`src/rtl/mem_port_arbiter.sv`:
```
// rtl/mem_port_arbiter.sv - two-port req/ack arbiter sequencing accesses to a fixed-latency single-ported memory
// Define MEM_ARB_CPU_PRIORITY_EN for fixed port-0 priority; default build is round-robin.
module mem_port_arbiter #(
  parameter int AW     = 32,
  parameter int DW     = 32,
  parameter int RD_LAT = 1
) (
  input  logic          CLK,
  input  logic          RST,
  input  logic          r0_req,
  input  logic          r0_we,
  input  logic [AW-1:0] r0_addr,
  input  logic [DW-1:0] r0_wdata,
  output logic          r0_ack,
  output logic [DW-1:0] r0_rdata,
  input  logic          r1_req,
  input  logic          r1_we,
  input  logic [AW-1:0] r1_addr,
  input  logic [DW-1:0] r1_wdata,
  output logic          r1_ack,
  output logic [DW-1:0] r1_rdata,
  output logic          gnt,
  output logic          busy,
  output logic          mem_en,
  output logic          mem_we,
  output logic [AW-1:0] mem_addr,
  output logic [DW-1:0] mem_wdata,
  input  logic [DW-1:0] mem_rdata
);

  localparam logic [1:0] IDLE  = 2'd0;
  localparam logic [1:0] ISSUE = 2'd1;
  localparam logic [1:0] WAIT  = 2'd2;
  localparam logic [1:0] DONE  = 2'd3;

  localparam logic [3:0] WAIT_INIT = 4'(RD_LAT - 1);

  logic [1:0]    state;
  logic [3:0]    cnt;
  logic          lat_we;
  logic          pick;
  logic          sel_we;
  logic [AW-1:0] sel_addr;
  logic [DW-1:0] sel_wdata;

`ifdef MEM_ARB_CPU_PRIORITY_EN
  assign pick = ~r0_req;
`else
  logic last;

  always_ff @(posedge CLK) begin
    if (RST)
      last <= 1'b1;
    else if (state == DONE)
      last <= gnt;
  end

  assign pick = (r0_req && r1_req) ? ~last : ~r0_req;
`endif

  assign sel_we    = pick ? r1_we    : r0_we;
  assign sel_addr  = pick ? r1_addr  : r0_addr;
  assign sel_wdata = pick ? r1_wdata : r0_wdata;

  // mem_addr/mem_wdata double as the latched request fields: they only load on a grant.
  always_ff @(posedge CLK) begin
    if (RST) begin
      state     <= IDLE;
      cnt       <= 4'd0;
      lat_we    <= 1'b0;
      gnt       <= 1'b0;
      busy      <= 1'b0;
      r0_ack    <= 1'b0;
      r1_ack    <= 1'b0;
      r0_rdata  <= '0;
      r1_rdata  <= '0;
      mem_en    <= 1'b0;
      mem_we    <= 1'b0;
      mem_addr  <= '0;
      mem_wdata <= '0;
    end else begin
      r0_ack <= 1'b0;
      r1_ack <= 1'b0;
      mem_en <= 1'b0;
      mem_we <= 1'b0;
      case (state)
        IDLE: begin
          if (r0_req || r1_req) begin
            gnt       <= pick;
            lat_we    <= sel_we;
            mem_en    <= 1'b1;
            mem_we    <= sel_we;
            mem_addr  <= sel_addr;
            mem_wdata <= sel_wdata;
            busy      <= 1'b1;
            state     <= ISSUE;
          end
        end
        ISSUE: begin
          if (lat_we) begin
            if (gnt) r1_ack <= 1'b1;
            else     r0_ack <= 1'b1;
            state <= DONE;
          end else begin
            cnt   <= WAIT_INIT;
            state <= WAIT;
          end
        end
        WAIT: begin
          if (cnt == 4'd0) begin
            if (gnt) begin
              r1_rdata <= mem_rdata;
              r1_ack   <= 1'b1;
            end else begin
              r0_rdata <= mem_rdata;
              r0_ack   <= 1'b1;
            end
            state <= DONE;
          end else begin
            cnt <= cnt - 4'd1;
          end
        end
        default: begin
          busy  <= 1'b0;
          state <= IDLE;
        end
      endcase
    end
  end

endmodule

```
`config.mk`:
```
export PLATFORM = ihp-sg13g2
export DESIGN_NAME = mem_port_arbiter
export DESIGN_NICKNAME = d
export VERILOG_FILES = /design/src/rtl/mem_port_arbiter.sv
export SDC_FILE = /design/constraint.sdc
export NUM_CORES = 1
export LEC_CHECK = 0
export BUFFER_PORTS_ARGS = -buffer_cell sg13g2_buf_2
export CAP_MARGIN = 0
export CORE_ASPECT_RATIO = 0.5
export CORE_MARGIN = 35
export CORE_UTILIZATION = 50
export DETAILED_ROUTE_END_ITERATION = 7
export PLACE_DENSITY_LB_ADDON = 0.15
export RECOVER_POWER = 25
export REMOVE_ABC_BUFFERS = 1
export SLEW_MARGIN = 20
export SYNTH_ARGS = -nofsm -noshare
export SYNTH_HDL_FRONTEND = slang
export SYNTH_SLANG_ARGS = --single-unit
```
`constraint.sdc`:
```
create_clock -name CLK -period 1.8 [get_ports CLK]
set_input_delay 0.36 -clock CLK [delete_from_list [all_inputs] [get_ports CLK]]
set_output_delay 0.36 -clock CLK [all_outputs]
set_load 0.005 [all_outputs]
```
==> metrics.md, run 1 <==
| Metric | Value |
|---|---|
| Status | finished, violations left |
| Failing checks | fanout limit |
| Row count | 30 |
| Post-synthesis sequential area ratio | 50.7% |
| Post-synthesis cell area | 13700 um^2 |
| GP Congestion | 0.598 |
| Distinct cell type count after synthesis | 26 |
| Vias | between 7000 and 8000 |
| PortBufs | 299 |
| Fin crit share | 78.3% |
| TAP cells | 0 |
| Peak supply drop | 0.00945 V |
| Clk buf depth | 3 |
| Critical Path AT | 1650 ps |
| Initial DRC count | slightly below 500 |
| Setup violations, final | 0 |
| Clock Latency Late Sink | 360 ps |
| Final total power | 10.1 mW |
| Commonest non-fill, non-tap cell in the layout | buf_2 |
| Min Tclk post-route | roughly 1400 ps |
| Worst R2R End | r0_rdata[12] |
| Final #Nets | 1484 |
| Area grow syn2layout | 40.2% |
| Effective utilization at floorplan | 51.8% |
| Sequential Area | about 7000 um^2 |
| Fillers | 1293 |
| Setup crit end kind | flop |
| Hold WC Path Type | in2reg |
| Achievable Freq | a little over 0.7 GHz |
| Initial antenna violation count | 0 |
| Die Ht | 187 um |
| Metal4 Use GR | 0.343% |
| DRC Markers | 0 |
| Hold path depth | 3 |
| Power per cell area | 523 nW/um^2 |
| Worst Path Max Fanout | 8 |
| Required time worst endpoint | 2040 ps |
| Fin Setup TNS | 0 ps |
| Critical hold path startpoint | r1_addr[0] |
| Post_cts resized | 0 |
| Grt Metal2 use | 25.2% |
| DRT Pass-1 Iters | 5 |
| # clock sinks | 142 |
| Worst r2r src | cnt[0] |
| Hold endpoint | mem_addr[0] |
| Max-fanout violation count | 1 |
| CTS root buf | buf_8 |
| DR vias/cell | between 5 and 6 |
| Clk_skew | 4.55 ps |
| Final WL | 40500 um |
| Setup Fix Bufs, Post-CTS | 0 |
| Share of cells above drive strength 1 | 22.6% |
| Num CTS Buffers | 49 |
| GRT Util Overall | around 9% |
| Vias in the first global route | around 7600 |
| Post-DP HPWL | 33900 um |
| Cts hold-fix bufs | 0 |
| YS warnings | 1 |
| Pin count of the biggest net entering global routing | 17 |
| GR Overflow Total | 0 |
| Synthesized area per cell | 17.7 um^2 |
| CTS clk-pin slew, worst paths | 30 ps |
| Reg2Reg Depth | 4 |
| GR peak layer | Metal2 |
| Worst-Margin Slew | 489 ps |
| Die area | 56900 um^2 |
| Rel. slew slack | 80.5% |
| CTS tree | done |
| Routed Antenna Nets | 0 |
| CP Class | reg2reg |
| RSZ-0062 raised after global routing | no |
| Global-route wire length before repair | 57900 um |
| Final hold slack | ~180 ps |
| Final Hold Viols | 0 |
| Mapped Cells | approximately 780 |
| Critical path startpoint category | flop |
| Max Cap Violations | 0 |
| GR Util Metal3 | 12.1% |
| Synth Register Bits | 142 |
| Slew Limit Fails | 0 |
| Most frequent cells in the layout | 247 x buf_2, 188 x buf_1, 142 x dfrbpq_1, 142 x tiehi, 130 x a221oi_1 |
| Diode count | 0 |
| Htree depth | 5 |
| Leak | roughly 570 nW |
| Routed length per placed instance | 30.5 um |
| Area of the multi-input gates | ~5600 um^2 |
| Reg2reg setup slack | 390 ps |
| Core area | 26500 um^2 |
| Chip width | 304 um |
| I/O pins | 300 |
-- layer usage --
| layer | up-vias | wire [um] |
|---|---|---|
| Metal3 | 263 | 14900 |
| Metal5 | - | 30 |
| Metal4 | 4 | 1770 |
| Metal1 | 3850 | - |
| Metal2 | 3350 | 23900 |
-- report_power, final --
part           internal, mW  total [mW]  switching, mW
Combinational         0.648        1.40          0.749
Clock                  2.65        3.81           1.15
Sequential             4.74        4.86          0.114
-- cells by family after synthesis --
| kind of cell | count (synthesis) | synth area share, % |
|---|---|---|
| simple gates | 202 | 13.5 |
| flops | 142 | 50.7 |
| other cells | 1 | 0.0529 |
| compound gates | 209 | 19.0 |
| mux | 64 | 8.46 |
| buf+inv | 158 | 8.33 |
-- worst max-delay path by stage --
stage	start	end	slack [ps]	depth (start not counted)
after floorplan	r1_req	lat_we	-480	3
after global placement	r0_req	mem_addr[9]	360	7
after detailed placement	r0_req	mem_wdata[22]	280	7
after CTS	cnt[0]	r0_rdata[26]	370	4
after global routing	state[1]	r0_rdata[26]	290	4
final	cnt[0]	r0_rdata[12]	390	4
-- per-stage QoR --
| stage | utilization [%] | instances | area [um^2] | setup WS [ps] |
|---|---|---|---|---|
| floorplan | - | 829 | 14000 | -481 |
| global placement | 67.0 | 1267 | 17800 | 362 |
| detailed placement | 67.0 | 1267 | 17800 | 283 |
| CTS | 73.0 | 1330 | 19300 | 368 |
| global route | 72.6 | 1330 | 19200 | 290 |
| finish | 72.6 | 1330 | 19200 | 391 |
-- flip-flops by register name, summed over array words and instances, names as in the netlist --
name / cells
busy: 1
cnt: 4
gnt: 1
last: 1
lat_we: 1
mem_addr: 32
mem_en: 1
mem_wdata: 32
mem_we: 1
r0_ack: 1
r0_rdata: 32
r1_ack: 1
r1_rdata: 32
state: 2
-- area by class of cell --
class | instances | share of cell area (%)
Tie cell | 142 | 5.36
Timing Repair Buffer | 438 | 19.1
Clock inverter | 14 | 0.396
Inverter | 70 | 1.98
Sequential cell | 142 | 36.2
Multi-Input combinational cell | 475 | 29.2
Clock buffer | 49 | 7.82
-- cell usage after synthesis --
| master | count | area share (%) |
|---|---|---|
| tiehi | 1 | 0.053 |
| or2_1 | 6 | 0.40 |
| buf_2 | 7 | 0.46 |
| nand3_1 | 4 | 0.26 |
| or4_1 | 1 | 0.11 |
| buf_1 | 75 | 4.0 |
| a21oi_1 | 8 | 0.53 |
| a221oi_1 | 130 | 14 |
| a22oi_1 | 1 | 0.079 |
| nand2_1 | 7 | 0.37 |
| buf_16 | 1 | 0.33 |
| dfrbpq_1 | 142 | 51 |
| mux2_1 | 64 | 8.5 |
| or3_1 | 2 | 0.19 |
| inv_1 | 70 | 2.8 |
| buf_4 | 1 | 0.11 |
| nor3_1 | 4 | 0.26 |
| nand2b_1 | 6 | 0.40 |
| nand4_1 | 2 | 0.16 |
| nor2b_1 | 99 | 6.5 |
| and2_1 | 66 | 4.4 |
| nor2_1 | 3 | 0.16 |
| nor4_2 | 1 | 0.16 |
| buf_8 | 4 | 0.69 |
| nand3b_1 | 1 | 0.093 |
| o21ai_1 | 70 | 4.6 |
-- worst max-delay path, stage by stage (launching register included) --
cell	delay [ps]
dfrbpq_1	200
or2_1	170
nor4_2	440
buf_1	270
mux2_1	200
Note: power is estimated with default switching activity, not from simulation.
==> run 2: changes to the inputs <==
Settings changed: CORE_UTILIZATION 50 to 46.
Clock period 1.8 ns to 1.14 ns, I/O delays scaled along.
==> run 2 against run 1 <==
Against the previous run:
- the run still ends with fanout limit unresolved
- die area grew 6.0%
- utilization is 2.6 points lower
- sequential share of layout area is 1.4 points lower
- critical path depth increased by 2
- flip-flop and latch count unchanged
- worst hold slack got worse by 130 ps
- wire length increased by 2.8%
- critical endpoint is now r1_rdata[29]
- largest cell class unchanged
==> metrics.md, run 2 (synthesis gave the netlist of run 1 again) <==
| Metric | Value |
|---|---|
| Initial antenna violation count | 0 (unchanged) |
| Htree depth | 5 (unchanged) |
| Clk buf depth | 3 (unchanged) |
| Sequential Area | 6960 um^2 (unchanged) |
| Die Ht | 192 um (was 187 um) |
| CTS root buf | buf_8 (unchanged) |
| Post-Place Cells | 1294 (was 1267) |
| Diode count | 0 (unchanged) |
| # clock sinks | 142 (unchanged) |
| Min Tclk post-route | 1110 ps (was 1410 ps) |
| Power per cell area | 807 nW/um^2 (was 523 nW/um^2) |
| Die area | 60400 um^2 (was 56900 um^2) |
| Routed Antenna Nets | 0 (unchanged) |
| Post-route insts no fill | 1360 (was 1330) |
| Max Cap Violations | 0 (unchanged) |
| Slew Limit Fails | 0 (unchanged) |
| Area of the multi-input gates | 5620 um^2 (was 5610 um^2) |
| Setup violations, final | 0 (unchanged) |
| Post-DP HPWL | 34400 um (was 33900 um) |
| DRT Pass-1 Iters | 5 (unchanged) |
| Most frequent cells in the layout | 334 x buf_2, 142 x dfrbpq_1, 142 x tiehi, 130 x a221oi_1, 102 x buf_1 (was 247 x buf_2, 188 x buf_1, 142 x dfrbpq_1, 142 x tiehi, 130 x a221oi_1) |
| Pin count of the biggest net entering global routing | 17 (unchanged) |
| Critical Path AT | 1350 ps (was 1650 ps) |
| RSZ-0062 raised after global routing | yes (was no) |
| GP Congestion | 0.572 (was 0.598) |
| Core area | 28600 um^2 (was 26500 um^2) |
| Share of cells above drive strength 1 | 30.8% (was 22.6%) |
| CTS clk-pin slew, worst paths | 30 ps (about the same) |
| Worst Path Max Fanout | 7 (was 8) |
| Chip width | 314 um (was 304 um) |
| Final #Nets | 1514 (was 1484) |
| Wl on Metal2 | 25300 um (was 23900 um) |
| Fillers | 1391 (was 1293) |
| Status | finished, violations left (unchanged) |
| Final Hold Viols | 0 (unchanged) |
| Routed length per placed instance | 30.6 um (was 30.5 um) |
| Num CTS Buffers | 49 (unchanged) |
| Required time worst endpoint | 1380 ps (was 2040 ps) |
| Clock Latency Late Sink | 360 ps (about the same) |
| GR Overflow Total | 0 (unchanged) |
| PortBufs | 299 (unchanged) |
| DR vias/cell | 5.53 (was 5.61) |
| Reg2Reg Depth | 6 (was 4) |
| Leak | 678 nW (was 574 nW) |
| Hold WC Path Type | in2reg (unchanged) |
| Final WL | 41700 um (was 40500 um) |
| Worst-Margin Slew | 196 ps (was 489 ps) |
| TAP cells | 0 (unchanged) |
| Rel. slew slack | 92.2% (was 80.5%) |
| DRC Markers | 0 (unchanged) |
| Row count | 31 (was 30) |
| Achievable Freq | 0.904 GHz (was 0.710 GHz) |
| CTS tree | done (unchanged) |
| Commonest non-fill, non-tap cell in the layout | buf_2 (unchanged) |
| I/O pins | 300 (unchanged) |
| GRT Util Overall | 8.75% (was 8.99%) |
| Vias in the first global route | 7835 (was 7585) |
| Vias | 7525 (was 7467) |
| Global-route wire length before repair | 59900 um (was 57900 um) |
| Util after Layout | 70.0% (was 72.6%) |
| Hold path depth | 3 (unchanged) |
| Max-fanout violation count | 1 (unchanged) |
| Critical path startpoint category | flop (unchanged) |
| Metal4 wire len | 1700 um (was 1770 um) |
| Area grow syn2layout | 45.8% (was 40.2%) |
| Failing checks | fanout limit (unchanged) |
| Wire length on Metal3 | 14700 um (was 14900 um) |
| Peak supply drop | 0.0134 V (was 0.00945 V) |
| CP Class | reg2reg (unchanged) |
| Initial DRC count | 512 (was 488) |
| Fin crit share | 97.0% (was 78.3%) |
| Setup crit end kind | flop (unchanged) |
| Effective utilization at floorplan | 48.0% (was 51.8%) |
| Clk_skew | 5.17 ps (was 4.55 ps) |
-- run 2: worst max-delay path, cell delays in order (launching register included) --
cell	delay, ps
dfrbpq_1	230
nor2b_2	150
nand4_1	100
buf_2	110
buf_4	100
buf_2	140
mux2_1	150
-- run 2: final cells by class --
class                      count  area share, %
multi-input combinational    475           28.1
tie                          142           5.15
inverter                      70           1.91
sequential                   142           34.8
clock inverter                14          0.381
timing repair buffer         468           22.1
clock buffer                  49           7.52
-- run 2: routing by layer --
metal	track usage (%)	part of all wire, %	up-vias
Metal1	-	-	3903
Metal2	24.6	61	3391
Metal3	11.4	35	228
Metal4	0.489	4.1	3
Metal5	0	0.014	-
-- run 2: per-stage QoR --
step	cell area, um^2	setup WS, ps	hold WS, ps	setup TNS [ps]	total power [mW]
final	20000	34.3	49.7	0	16.1
after global routing	20000	-26.4	17.5	-284	16.7
after CTS	19900	0.859	20.0	0	16.2
after detailed placement	18400	-141	293	-1900	10.1
after global placement	18300	-21.2	290	-124	10.1
after floorplan	14000	-1100	279	-124770	8.79
-- run 2: timing repair --
action                                  CTS  global route
gates resized for setup                   0            10
setup buffers                             0             3
hold buffers                              0             0
endpoints found under the setup margin    0            73
-- run 2: worst paths after layout --
check | start | to | slack [ps]
worst max-delay path | state[1] | r1_rdata[29] | 30
worst min-delay path | r1_addr[20] | mem_addr[20] | 50
worst max register to register | state[1] | r1_rdata[29] | 30
worst min register to register | mem_wdata[12] | mem_wdata[12] | 300
-- run 2: report_power, final --
part	internal, mW	switching, mW
Clock	4.19	1.83
Combinational	1.22	1.24
Sequential	7.49	0.182
Total	12.9	3.25
==> run 3: changes to the inputs <==
==> constraint.sdc (replaced) <==
create_clock -name CLK -period 1.14 [get_ports CLK]
set_input_delay 0.057 -clock CLK [delete_from_list [all_inputs] [get_ports CLK]]
set_output_delay 0.057 -clock CLK [all_outputs]
set_load 0.005 [all_outputs]
==> run 3 against run 2 <==
Against the previous run:
- the run still ends with fanout limit unresolved
- non-clock buffer count up 89
- die area unchanged
- first-iteration DRC count up 4.3%
- sequential power about the same
==> metrics.md, run 3 (synthesis gave the netlist of run 1 again) <==
| Metric | Value |
|---|---|
| Row count | 31 (unchanged) |
| DR vias/cell | 5.47 (was 5.53) |
| CTS tree | done (unchanged) |
| Vias in the first global route | 8048 (was 7835) |
| Routed Antenna Nets | 0 (unchanged) |
| CTS root buf | buf_8 (unchanged) |
| GRT Util Overall | 9.04% (was 8.75%) |
| Hold WC Path Type | in2reg (unchanged) |
| Rel. slew slack | 91.3% (was 92.2%) |
| I/O pins | 300 (unchanged) |
| Status | finished, violations left (unchanged) |
| Area grow syn2layout | 55.2% (was 45.8%) |
| GR Overflow Total | 0 (unchanged) |
| P_sw | 3.28 mW (was 3.25 mW) |
| # clock sinks | 142 (unchanged) |
| Initial DRC count | 534 (was 512) |
| Most frequent cells in the layout | 264 x buf_2, 168 x buf_1, 142 x dfrbpq_1, 142 x tiehi, 130 x a221oi_1 (was 334 x buf_2, 142 x dfrbpq_1, 142 x tiehi, 130 x a221oi_1, 102 x buf_1) |
| Final WL | 43000 um (was 41700 um) |
| Htree depth | 5 (unchanged) |
| Required time worst endpoint | 1380 ps (about the same) |
| Max Cap Violations | 0 (unchanged) |
| Fin crit share | 95.0% (was 97.0%) |
| Clock share of power | 37.0% (was 37.3%) |
| Post-route insts no fill | 1449 (was 1360) |
| Clk_skew | 5.83 ps (was 5.17 ps) |
| Worst-Margin Slew | 218 ps (was 196 ps) |
| Achievable Freq | 0.924 GHz (was 0.904 GHz) |
| Initial antenna violation count | 0 (unchanged) |
| Core area | 28600 um^2 (unchanged) |
| Worst slack, placed | 21.7 ps (was -141 ps) |
| Post-Place Cells | 1283 (was 1294) |
| Leak | 634 nW (was 678 nW) |
| Chip width | 314 um (unchanged) |
| Cell family with most CP delay | simple AND/OR/NAND/NOR gates (was buffers and inverters) |
| Num CTS Buffers | 49 (unchanged) |
| Diode count | 0 (unchanged) |
| Final #Nets | 1603 (was 1514) |
| Commonest non-fill, non-tap cell in the layout | buf_2 (unchanged) |
| Worst r2r src | state[0] (was state[1]) |
| Die Ht | 192 um (unchanged) |
| RSZ-0062 raised after global routing | yes (unchanged) |
| Share of cells above drive strength 1 | 23.3% (was 30.8%) |
| DRC Markers | 0 (unchanged) |
| Effective utilization at floorplan | 48.0% (unchanged) |
| Critical path startpoint category | flop (unchanged) |
| Fillers | 1266 (was 1391) |
| Fin Setup TNS | 0 ps (unchanged) |
| Crit path launch | state[0] (was state[1]) |
| Max-fanout violation count | 1 (unchanged) |
| Die area | 60400 um^2 (unchanged) |
| CP max-delay cell | dfrbpq_1 (unchanged) |
| Pin count of the biggest net entering global routing | 17 (unchanged) |
| PortBufs | 299 (unchanged) |
| Post-route cell area | 21300 um^2 (was 20000 um^2) |
| Switching Share | 20.1% (about the same) |
| Worst Path Max Fanout | 8 (was 7) |
| Critical hold path startpoint | r0_addr[10] (was r1_addr[20]) |
| Dpl cell area | 18100 um^2 (was 18400 um^2) |
| Global-route wire length before repair | 62100 um (was 59900 um) |
| Final total power | 16.3 mW (was 16.1 mW) |
| Setup crit end kind | flop (unchanged) |
| Min Tclk post-route | 1080 ps (was 1110 ps) |
| TAP cells | 0 (unchanged) |
| Buffers plus inverters on the worst setup path | 2 (was 3) |
| Critical Path AT | 1320 ps (was 1350 ps) |
| Final Hold Viols | 0 (unchanged) |
| Critical-path cell list | or2_1 > nor4_2 > buf_8 > buf_1 > mux2_1 (was nor2b_2 > nand4_1 > buf_2 > buf_4 > buf_2 > mux2_1) |
| Vias | 7927 (was 7525) |
| CP Class | reg2reg (unchanged) |
| Power per cell area | 765 nW/um^2 (was 807 nW/um^2) |
| CTS clk-pin slew, worst paths | 30 ps (about the same) |
| Peak supply drop | 0.0172 V (was 0.0134 V) |
| Reg power frac | 47.1% (was 47.5%) |
| Clock Latency Late Sink | 370 ps (was 360 ps) |
| Slew Limit Fails | 0 (unchanged) |
| Clk buf depth | 3 (unchanged) |
| Crit-path max cell delay | 210 ps (was 230 ps) |
| Routed length per placed instance | 29.7 um (was 30.6 um) |
| Comb power frac | 15.9% (was 15.2%) |
| Final Worst Setup Slack | 57.3 ps (was 34.3 ps) |
| DRT Pass-1 Iters | 5 (unchanged) |
| Post-DP HPWL | 34000 um (was 34400 um) |
| P_int | 13.0 mW (was 12.9 mW) |
| Final hold slack | 31.7 ps (was 49.7 ps) |
| Setup violations, final | 0 (unchanged) |
| GP Congestion | 0.573 (was 0.572) |
| Failing checks | fanout limit (unchanged) |
| Util after Layout | 74.5% (was 70.0%) |
-- run 3: power groups by stage --
stage | Clock [mW] | Sequential, mW | Combinational (mW)
2_1_floorplan | 0 | 7.71 | 1.07
3_3_place_gp | 0 | 7.71 | 2.34
3_5_place_dp | 0 | 7.72 | 2.37
4_1_cts | 6.11 | 7.67 | 2.61
5_1_grt | 6.34 | 7.71 | 2.83
6_report | 6.03 | 7.67 | 2.58
-- run 3: final cells by class --
class                      count  area (um^2)  share of cell area, %
inverter                      70          381                   1.79
clock inverter                14         76.2                  0.358
clock buffer                  49         1500                   7.06
sequential                   142         6960                   32.7
multi-input combinational    475         5620                   26.4
timing repair buffer         557         5720                   26.9
tie                          142         1030                   4.84
-- run 3: worst paths after layout --
| kind | to | slack (ps) | cells past startpoint |
|---|---|---|---|
| worst max-delay path | r0_rdata[28] | 60 | 5 |
| worst min-delay path | mem_addr[10] | 30 | 4 |
| worst max register to register | r0_rdata[28] | 60 | 5 |
| worst min register to register | mem_addr[31] | 300 | 2 |
-- run 3: what timing repair did --
action,CTS,global route
endpoints found under the hold margin,130,0
setup endpoints to repair,0,52
setup buffers,0,0
resized for setup,0,7
hold buffers,103,0
-- run 3: routing by layer --
layer   GRT usage, %  routed length (um)  vias to the layer above  share of wire (%)
Metal1             -                   -                     4095                  -
Metal2          25.9               26200                     3534                 61
Metal3          11.5               14700                      298                 34
Metal4         0.426                2040                        0                4.7
Metal5             0                   0                        -                  0
-- run 3: tightest hold or removal path: stages --
cell and delay, ps:
buf_2 60, and2_1 70, a221oi_1 100, a221oi_1 80
